===== src/rtl/ascii_disp_pkg.sv =====
// Shared types and constants for the ASCII scroller and its
// display-side neighbours.
package ascii_disp_pkg;

    localparam logic [7:0] ASCII_SPACE    = 8'h20;
    localparam int         NUM_DIGITS_DEF = 6;

    typedef enum logic [1:0] {
        IDLE,
        LOAD,
        SCROLL
    } scroll_state_t;

endpackage


===== src/rtl/ascii_msg_buffer.sv =====
// Message storage: one write port, NUM_DIGITS combinational
// read ports (one per display digit).
module ascii_msg_buffer #(
    parameter int MSG_DEPTH  = 32,
    parameter int NUM_DIGITS = 6,
    parameter int AW         = $clog2(MSG_DEPTH)
) (
    input  logic                         clk,
    input  logic                         we_i,
    input  logic [AW-1:0]                waddr_i,
    input  logic [7:0]                   wdata_i,
    input  logic [NUM_DIGITS-1:0][AW-1:0] raddr_i,
    output logic [NUM_DIGITS-1:0][7:0]   rdata_o
);

    // No reset: contents are don't-care until written.
    logic [7:0] mem_q [MSG_DEPTH];

    always_ff @(posedge clk) begin
        if (we_i) begin
            mem_q[waddr_i] <= wdata_i;
        end
    end

    always_comb begin
        rdata_o = '0;
        for (int d = 0; d < NUM_DIGITS; d++) begin
            rdata_o[d] = mem_q[raddr_i[d]];
        end
    end

endmodule


===== src/rtl/ascii_scroller.sv =====
// Message loader and right-to-left scroll sequencer for ASCII digits.
// Define ASCII_SCROLLER_HOLD_EN to add the hold (pause) input.
module ascii_scroller
    import ascii_disp_pkg::*;
#(
    parameter int NUM_DIGITS = NUM_DIGITS_DEF,
    parameter int MSG_DEPTH  = 32,
    parameter int TICK_DIV   = 25_000_000
) (
    input  logic                          clk,
    input  logic                          rst_n,
    input  logic                          wr_valid,
    output logic                          wr_ready,
    input  logic [7:0]                    wr_char,
    input  logic                          wr_last,
    input  logic                          clear,
`ifdef ASCII_SCROLLER_HOLD_EN
    input  logic                          hold,
`endif
    output logic [8*NUM_DIGITS-1:0]       ascii_out,
    output logic [$clog2(MSG_DEPTH+1)-1:0] msg_len,
    output logic                          scrolling
);

    localparam int LW = $clog2(MSG_DEPTH + 1);
    localparam int AW = $clog2(MSG_DEPTH);
    localparam int VW = $clog2(MSG_DEPTH + 2 * NUM_DIGITS);
    localparam int TW = $clog2(TICK_DIV);

    scroll_state_t           state_q, state_d;
    logic [LW-1:0]           len_q, len_d;
    logic [VW-1:0]           off_q, off_d;
    logic [TW-1:0]           tick_q, tick_d;
    logic [8*NUM_DIGITS-1:0] ascii_q, ascii_d;

    logic                         accept;
    logic                         commit;
    logic                         run;
    logic                         last_tick;
    logic [VW-1:0]                plen;
    logic [VW-1:0]                vsum [NUM_DIGITS];
    logic [VW-1:0]                vidx [NUM_DIGITS];
    logic [NUM_DIGITS-1:0]        blank;
    logic [NUM_DIGITS-1:0][AW-1:0] raddr;
    logic [NUM_DIGITS-1:0][7:0]   rdata;

`ifdef ASCII_SCROLLER_HOLD_EN
    assign run = !hold;
`else
    assign run = 1'b1;
`endif

    assign wr_ready  = !clear && (state_q != SCROLL)
                       && (len_q < LW'(MSG_DEPTH));
    assign accept    = wr_valid && wr_ready;
    assign commit    = wr_last || (len_q == LW'(MSG_DEPTH - 1));
    assign last_tick = (tick_q == TW'(TICK_DIV - 1));
    assign plen      = VW'(len_q) + VW'(NUM_DIGITS);

    ascii_msg_buffer #(
        .MSG_DEPTH  (MSG_DEPTH),
        .NUM_DIGITS (NUM_DIGITS),
        .AW         (AW)
    ) u_buf (
        .clk     (clk),
        .we_i    (accept),
        .waddr_i (AW'(len_q)),
        .wdata_i (wr_char),
        .raddr_i (raddr),
        .rdata_o (rdata)
    );

    // Virtual index: NUM_DIGITS leading blanks, then the message.
    always_comb begin
        raddr = '0;
        blank = '0;
        for (int d = 0; d < NUM_DIGITS; d++) begin
            vsum[d]  = off_q + VW'(d);
            vidx[d]  = (vsum[d] >= plen) ? vsum[d] - plen : vsum[d];
            blank[d] = vidx[d] < VW'(NUM_DIGITS);
            raddr[d] = AW'(vidx[d] - VW'(NUM_DIGITS));
        end
    end

    always_comb begin
        ascii_d = {NUM_DIGITS{ASCII_SPACE}};
        if (!clear && state_q == SCROLL) begin
            for (int d = 0; d < NUM_DIGITS; d++) begin
                ascii_d[8*(NUM_DIGITS-d)-1 -: 8] =
                    blank[d] ? ASCII_SPACE : rdata[d];
            end
        end
    end

    always_comb begin
        state_d = state_q;
        len_d   = len_q;
        off_d   = off_q;
        tick_d  = tick_q;
        if (clear) begin
            state_d = IDLE;
            len_d   = '0;
            off_d   = '0;
            tick_d  = '0;
        end else begin
            unique case (state_q)
                IDLE, LOAD: begin
                    if (accept) begin
                        len_d   = len_q + LW'(1);
                        state_d = commit ? SCROLL : LOAD;
                        off_d   = '0;
                        tick_d  = '0;
                    end
                end
                SCROLL: begin
                    if (run) begin
                        if (last_tick) begin
                            tick_d = '0;
                            off_d  = (off_q == plen - VW'(1))
                                     ? '0 : off_q + VW'(1);
                        end else begin
                            tick_d = tick_q + TW'(1);
                        end
                    end
                end
                default: state_d = IDLE;
            endcase
        end
    end

    always_ff @(posedge clk or negedge rst_n) begin
        if (!rst_n) begin
            state_q <= IDLE;
            len_q   <= '0;
            off_q   <= '0;
            tick_q  <= '0;
            ascii_q <= {NUM_DIGITS{ASCII_SPACE}};
        end else begin
            state_q <= state_d;
            len_q   <= len_d;
            off_q   <= off_d;
            tick_q  <= tick_d;
            ascii_q <= ascii_d;
        end
    end

    assign ascii_out = ascii_q;
    assign msg_len   = len_q;
    assign scrolling = (state_q == SCROLL);

endmodule


===== config.mk =====
export PLATFORM = ihp-sg13g2
export DESIGN_NAME = ascii_scroller
export DESIGN_NICKNAME = d
export VERILOG_FILES = /design/src/rtl/ascii_disp_pkg.sv /design/src/rtl/ascii_msg_buffer.sv /design/src/rtl/ascii_scroller.sv
export SDC_FILE = /design/constraint.sdc
export NUM_CORES = 2
export LEC_CHECK = 0
export BUFFER_PORTS_ARGS = -buffer_cell sg13g2_buf_2
export CAP_MARGIN = 10
export CORE_MARGIN = 20
export CORE_UTILIZATION = 55
export DETAILED_ROUTE_END_ITERATION = 8
export GPL_TIMING_DRIVEN = 1
export PLACE_DENSITY = 0.71
export REMOVE_ABC_BUFFERS = 1
export SETUP_SLACK_MARGIN = 0.5
export SLEW_MARGIN = 20
export SYNTH_ARGS = -nofsm -noshare
export SYNTH_HDL_FRONTEND = slang
export SYNTH_SLANG_ARGS = --single-unit

===== constraint.sdc =====
create_clock -name clk -period 5.4 [get_ports clk]
set_clock_uncertainty 0.05 [all_clocks]
set_input_delay 0.54 -clock clk [delete_from_list [all_inputs] [get_ports clk]]
set_output_delay 0.54 -clock clk [all_outputs]
set_load 0.005 [all_outputs]

==> reports/summary.md <==
The worst path uses 82.9% of the clock period. The signal on the critical path passes through buf_1, buf_1, buf_1, or2_1, nand4_1, nand3_1, a21oi_1, a221oi_1, o21ai_1, a21oi_1, xor2_1, xnor2_1, buf_1, buf_1, buf_1, a21oi_1, a21oi_2, o21ai_1. The maximum number of pins on one net before global-route repair is 9. The cell area that synthesis handed to floorplanning was 56900 sq um. The run gives 3 as the number of buffers between clock root and the deepest sink.

The main flop type after synthesis was dfrbpq_1. The worst setup path is of the reg2reg kind. The run gives 50.4% as the sequential fraction of design power. STA classifies the critical path endpoint as a register. The run gives 17.5% as the share of total power in combinational logic.

The logs give 0 for the final hold violation count and 0 for the max-fanout violation count. During placement, the flow inserted port buffers numbering 68. Hold repair after CTS inserted 0 buffers.

Of all nets on the critical path, the largest fanout is 8. In the synthesized netlist, mux cells make up 32.2% of the area. The floorplan step set the die height to 362 um. The clock-pin transition on the worst setup and hold timing paths was 0.03 ns; the clock latency reported for the late side of the worst-skew pair was 0.30 ns. The internal power component was 5.74 mW. Before antenna repair, the detailed router went through 5 iterations. For the worst setup path, the data required time is 5.50 ns.

The wire-length estimate of the detail-placed layout is 126 mm. The tree built by TritonCTS fans out to 343 sinks. For the net load switching power, the log shows 1.56 mW.

Measured against its own limit, the worst slew margin works out to 51.9%. After synthesis, the netlist uses 43 different library cells. The biggest area contributor in the post-synthesis netlist is dfrbpq_1. Summing the areas of all compound-gate instances in the mapped netlist gives 11.0% of the synthesized area. The worst voltage drop across the vdd grid was 0.00393 V; the share of layout cells above drive strength 1 was 5.11%.

At the end of the flow the core is filled with cells to 57.0%. The count of yosys warnings during synthesis was 1. The logs give 4.57 ns for the worst path arrival time and 52 for the total CTS buffers. Summed over all nets, wire length on Metal4 after detailed routing comes to 21.8 mm. The max-slew violation total from the final report was 0. The effective utilization at floorplan is 55.8%, and the sequential element share of the synthesized area is 29.5%. The well tap count was 0.

The largest stage delay on the critical path is 0.53 ns, and the number of design rule violations left after detail routing is 0. The most frequent cell on the critical path is buf_1. For the overall track demand over capacity in global routing, the log shows 15.7%. Sorting the synthesized cells by area gives the leading types as dfrbpq_1 (30%), mux2_1 (19%), mux4_1 (13%). The count of nets left with antenna violations once routing finished came out at 0. The average vias per placed instance works out to 8.36.

In this run the static leakage power is 3060 nW. For the number of primary I/O pins, the log shows 69. Commonest non-fill, non-tap cell in the layout: mux2_1.

STA classifies the critical path startpoint as a register. In this run the power density over the cells is 126 nW/um^2. For the die outline area, the log shows 131000 sq um.

The top cell types in the final layout, fill and taps aside, are mux2_1 (599), dfrbpq_1 (343), buf_1 (320). The overflow left after global routing is 0, and the post-detailed-routing wire length is 163 mm. For the overall power of the completed layout, the log shows 7.30 mW.

The die is 362 um wide. For this design, the slowest cell found on the critical path is xnor2_1. Via count of the first global-routing pass: 26800. The first global-routing pass estimated 231 mm of wire. After Yosys synthesis, and, or, nand and nor cells account for 13.3% of the synthesized area. The area of the core was 102000 sq um; the time the final worst path needs with I/O delays and setup was 4.47 ns. The share of synthesized area in the top cell type comes to 29.5%. The run gives 3473 as the final net count. From synthesis to final layout, the design area changed by 2.15%. The detailed-route wire length per cell came out at 47.0 um. The first routing iteration left 3404 violations. The run gives 224 MHz as the fmax.

For the number of placed instances, taps included, the log shows 3406. By area, the combinational part of the netlist is dominated by multiplexers. Across the run, the number of max-cap violations was 0.

TritonCTS built the clock tree. The number of instances resized during post-cts repair was 0; the mean instance size in the synthesized netlist was 16.6 sq um. After technology mapping, the gate count stands at 3416. The number of buffers and inverters on the critical path was 6.

The run gives 3465 as the final cell count without fillers. After floorplanning, the core was divided into 84 placement rows. The clock network accounts for 32.1% of the total power.

Setup violations remaining at the end of the flow were counted as 0. The net switching fraction of the power is 21.3%, and the length of routed wiring on Metal2 is 64.6 mm. Grouping stages by cell kind, the critical path spends the most delay in buffers and inverters. Synthesis inferred 343 register bits. After clock tree synthesis, the setup repair step added 0 buffers.

The XOR/XNOR share of the synthesized area was 2.42%; the number of antenna violations at the first check in global routing was 0. Clock tree synthesis selected as its root buffer the cell buf_16. Detailed routing inserted a total of 29000 vias. Type of the tightest min-delay check: reg2reg. Setup repair after global routing left no endpoint under its margin. The worst hold slack was 0.253 ns. The actual slew at the worst max-slew pin came out at 1.21 ns. The H-tree was split into 3 levels.

The run finished with clean final reports. Placer's final routability congestion estimate: 0.637. The run gives 72.8 mm as the routed wire length on Metal3.
worst register-to-register path, delay by kind of cell (launching register included):
family	cells	stage delay, ns
xor gates and xnor gates	2	0.88
AOI/OAI and AO/OA	7	1.28
and+or+nand+nor	3	0.53
DFF	1	0.22
buffers and inverters	6	1.35
path summary, 6_finish.rpt:
kind,startpoint,end,slack (ns),cells past startpoint
setup / recovery,off_q[0],ascii_out[17],0.93,18
hold / removal,tick_q[14],tick_q[14],0.25,2
setup reg to reg,off_q[0],ascii_out[17],0.93,18
hold reg to reg,tick_q[14],tick_q[14],0.25,2
max in group asynchronous,rst_n,ascii_out[10],3.74,4
min in group asynchronous,rst_n,msg_len[0],0.40,1
per-stage QoR:
step | worst slack, ns | TNS [ns] | area [sq um]
after global routing | 0.739 | 0 | 58100
after global placement | 1.29 | 0 | 55500
after detailed placement | 1.16 | 0 | 55500
after CTS | 1.14 | 0 | 58100
final | 0.926 | 0 | 58100
after floorplan | -0.958 | -18.63 | 52400
state kept, by name, summed over array words and instances (netlist names):
register,cells
ascii_out,48
msg_len,6
state_q,2
off_q,6
u_buf.mem_q,256
tick_q,25
Yosys cell counts, drive strengths merged, types with 26 or more instances:
cell and count:
nand4 40, mux2 606, a22oi 129, nand3 137, a21oi 121, inv 39, o21ai 203, a221oi 84
xnor2 71, dfrbpq 343, nand2b 51, nor2 153, mux4 192, nor2b 26, a21o 47, nor3 40
buf 670, or2 31, nand2 309, and2 32
power groups by stage:
stage | Combinational (mW) | Sequential [mW] | Clock [mW]
4_1_cts | 1.23 | 3.68 | 2.34
3_3_place_gp | 1.21 | 3.70 | 0
2_1_floorplan | 1.18 | 3.64 | 0
6_report | 1.28 | 3.68 | 2.34
3_5_place_dp | 1.23 | 3.70 | 0
5_1_grt | 1.32 | 3.69 | 2.43
per-layer routing:
metal   vias to the layer above  GRT usage (%)  part of all wire [%]
Metal5                        -           1.02                   2.4
Metal4                      259           2.68                    13
Metal3                     2819           25.2                    45
Metal2                    13500           34.9                    40
Metal1                    12400              -                     -
kinds of logic (layout without fill, tap and decap cells):
kind of cell | Yosys count | count (layout)
buf+inv | 709 | 502
simple gates | 886 | 886
flops | 343 | 343
mux | 798 | 798
compound gates | 584 | 584
other cells | 1 | 257
xor+xnor | 95 | 95
final cells by class:
type / count / area [sq um]
Antenna cell: 1 / 5.44
Clock buffer: 57 / 2590
Clock inverter: 1 / 5.44
Fill cell: 5334 / 43900
Inverter: 39 / 229
Multi-Input combinational cell: 2363 / 33500
Sequential cell: 343 / 16800
Tie cell: 256 / 1860
Timing Repair Buffer: 405 / 3110
No activity file was read; power rests on OpenSTA's default activity.
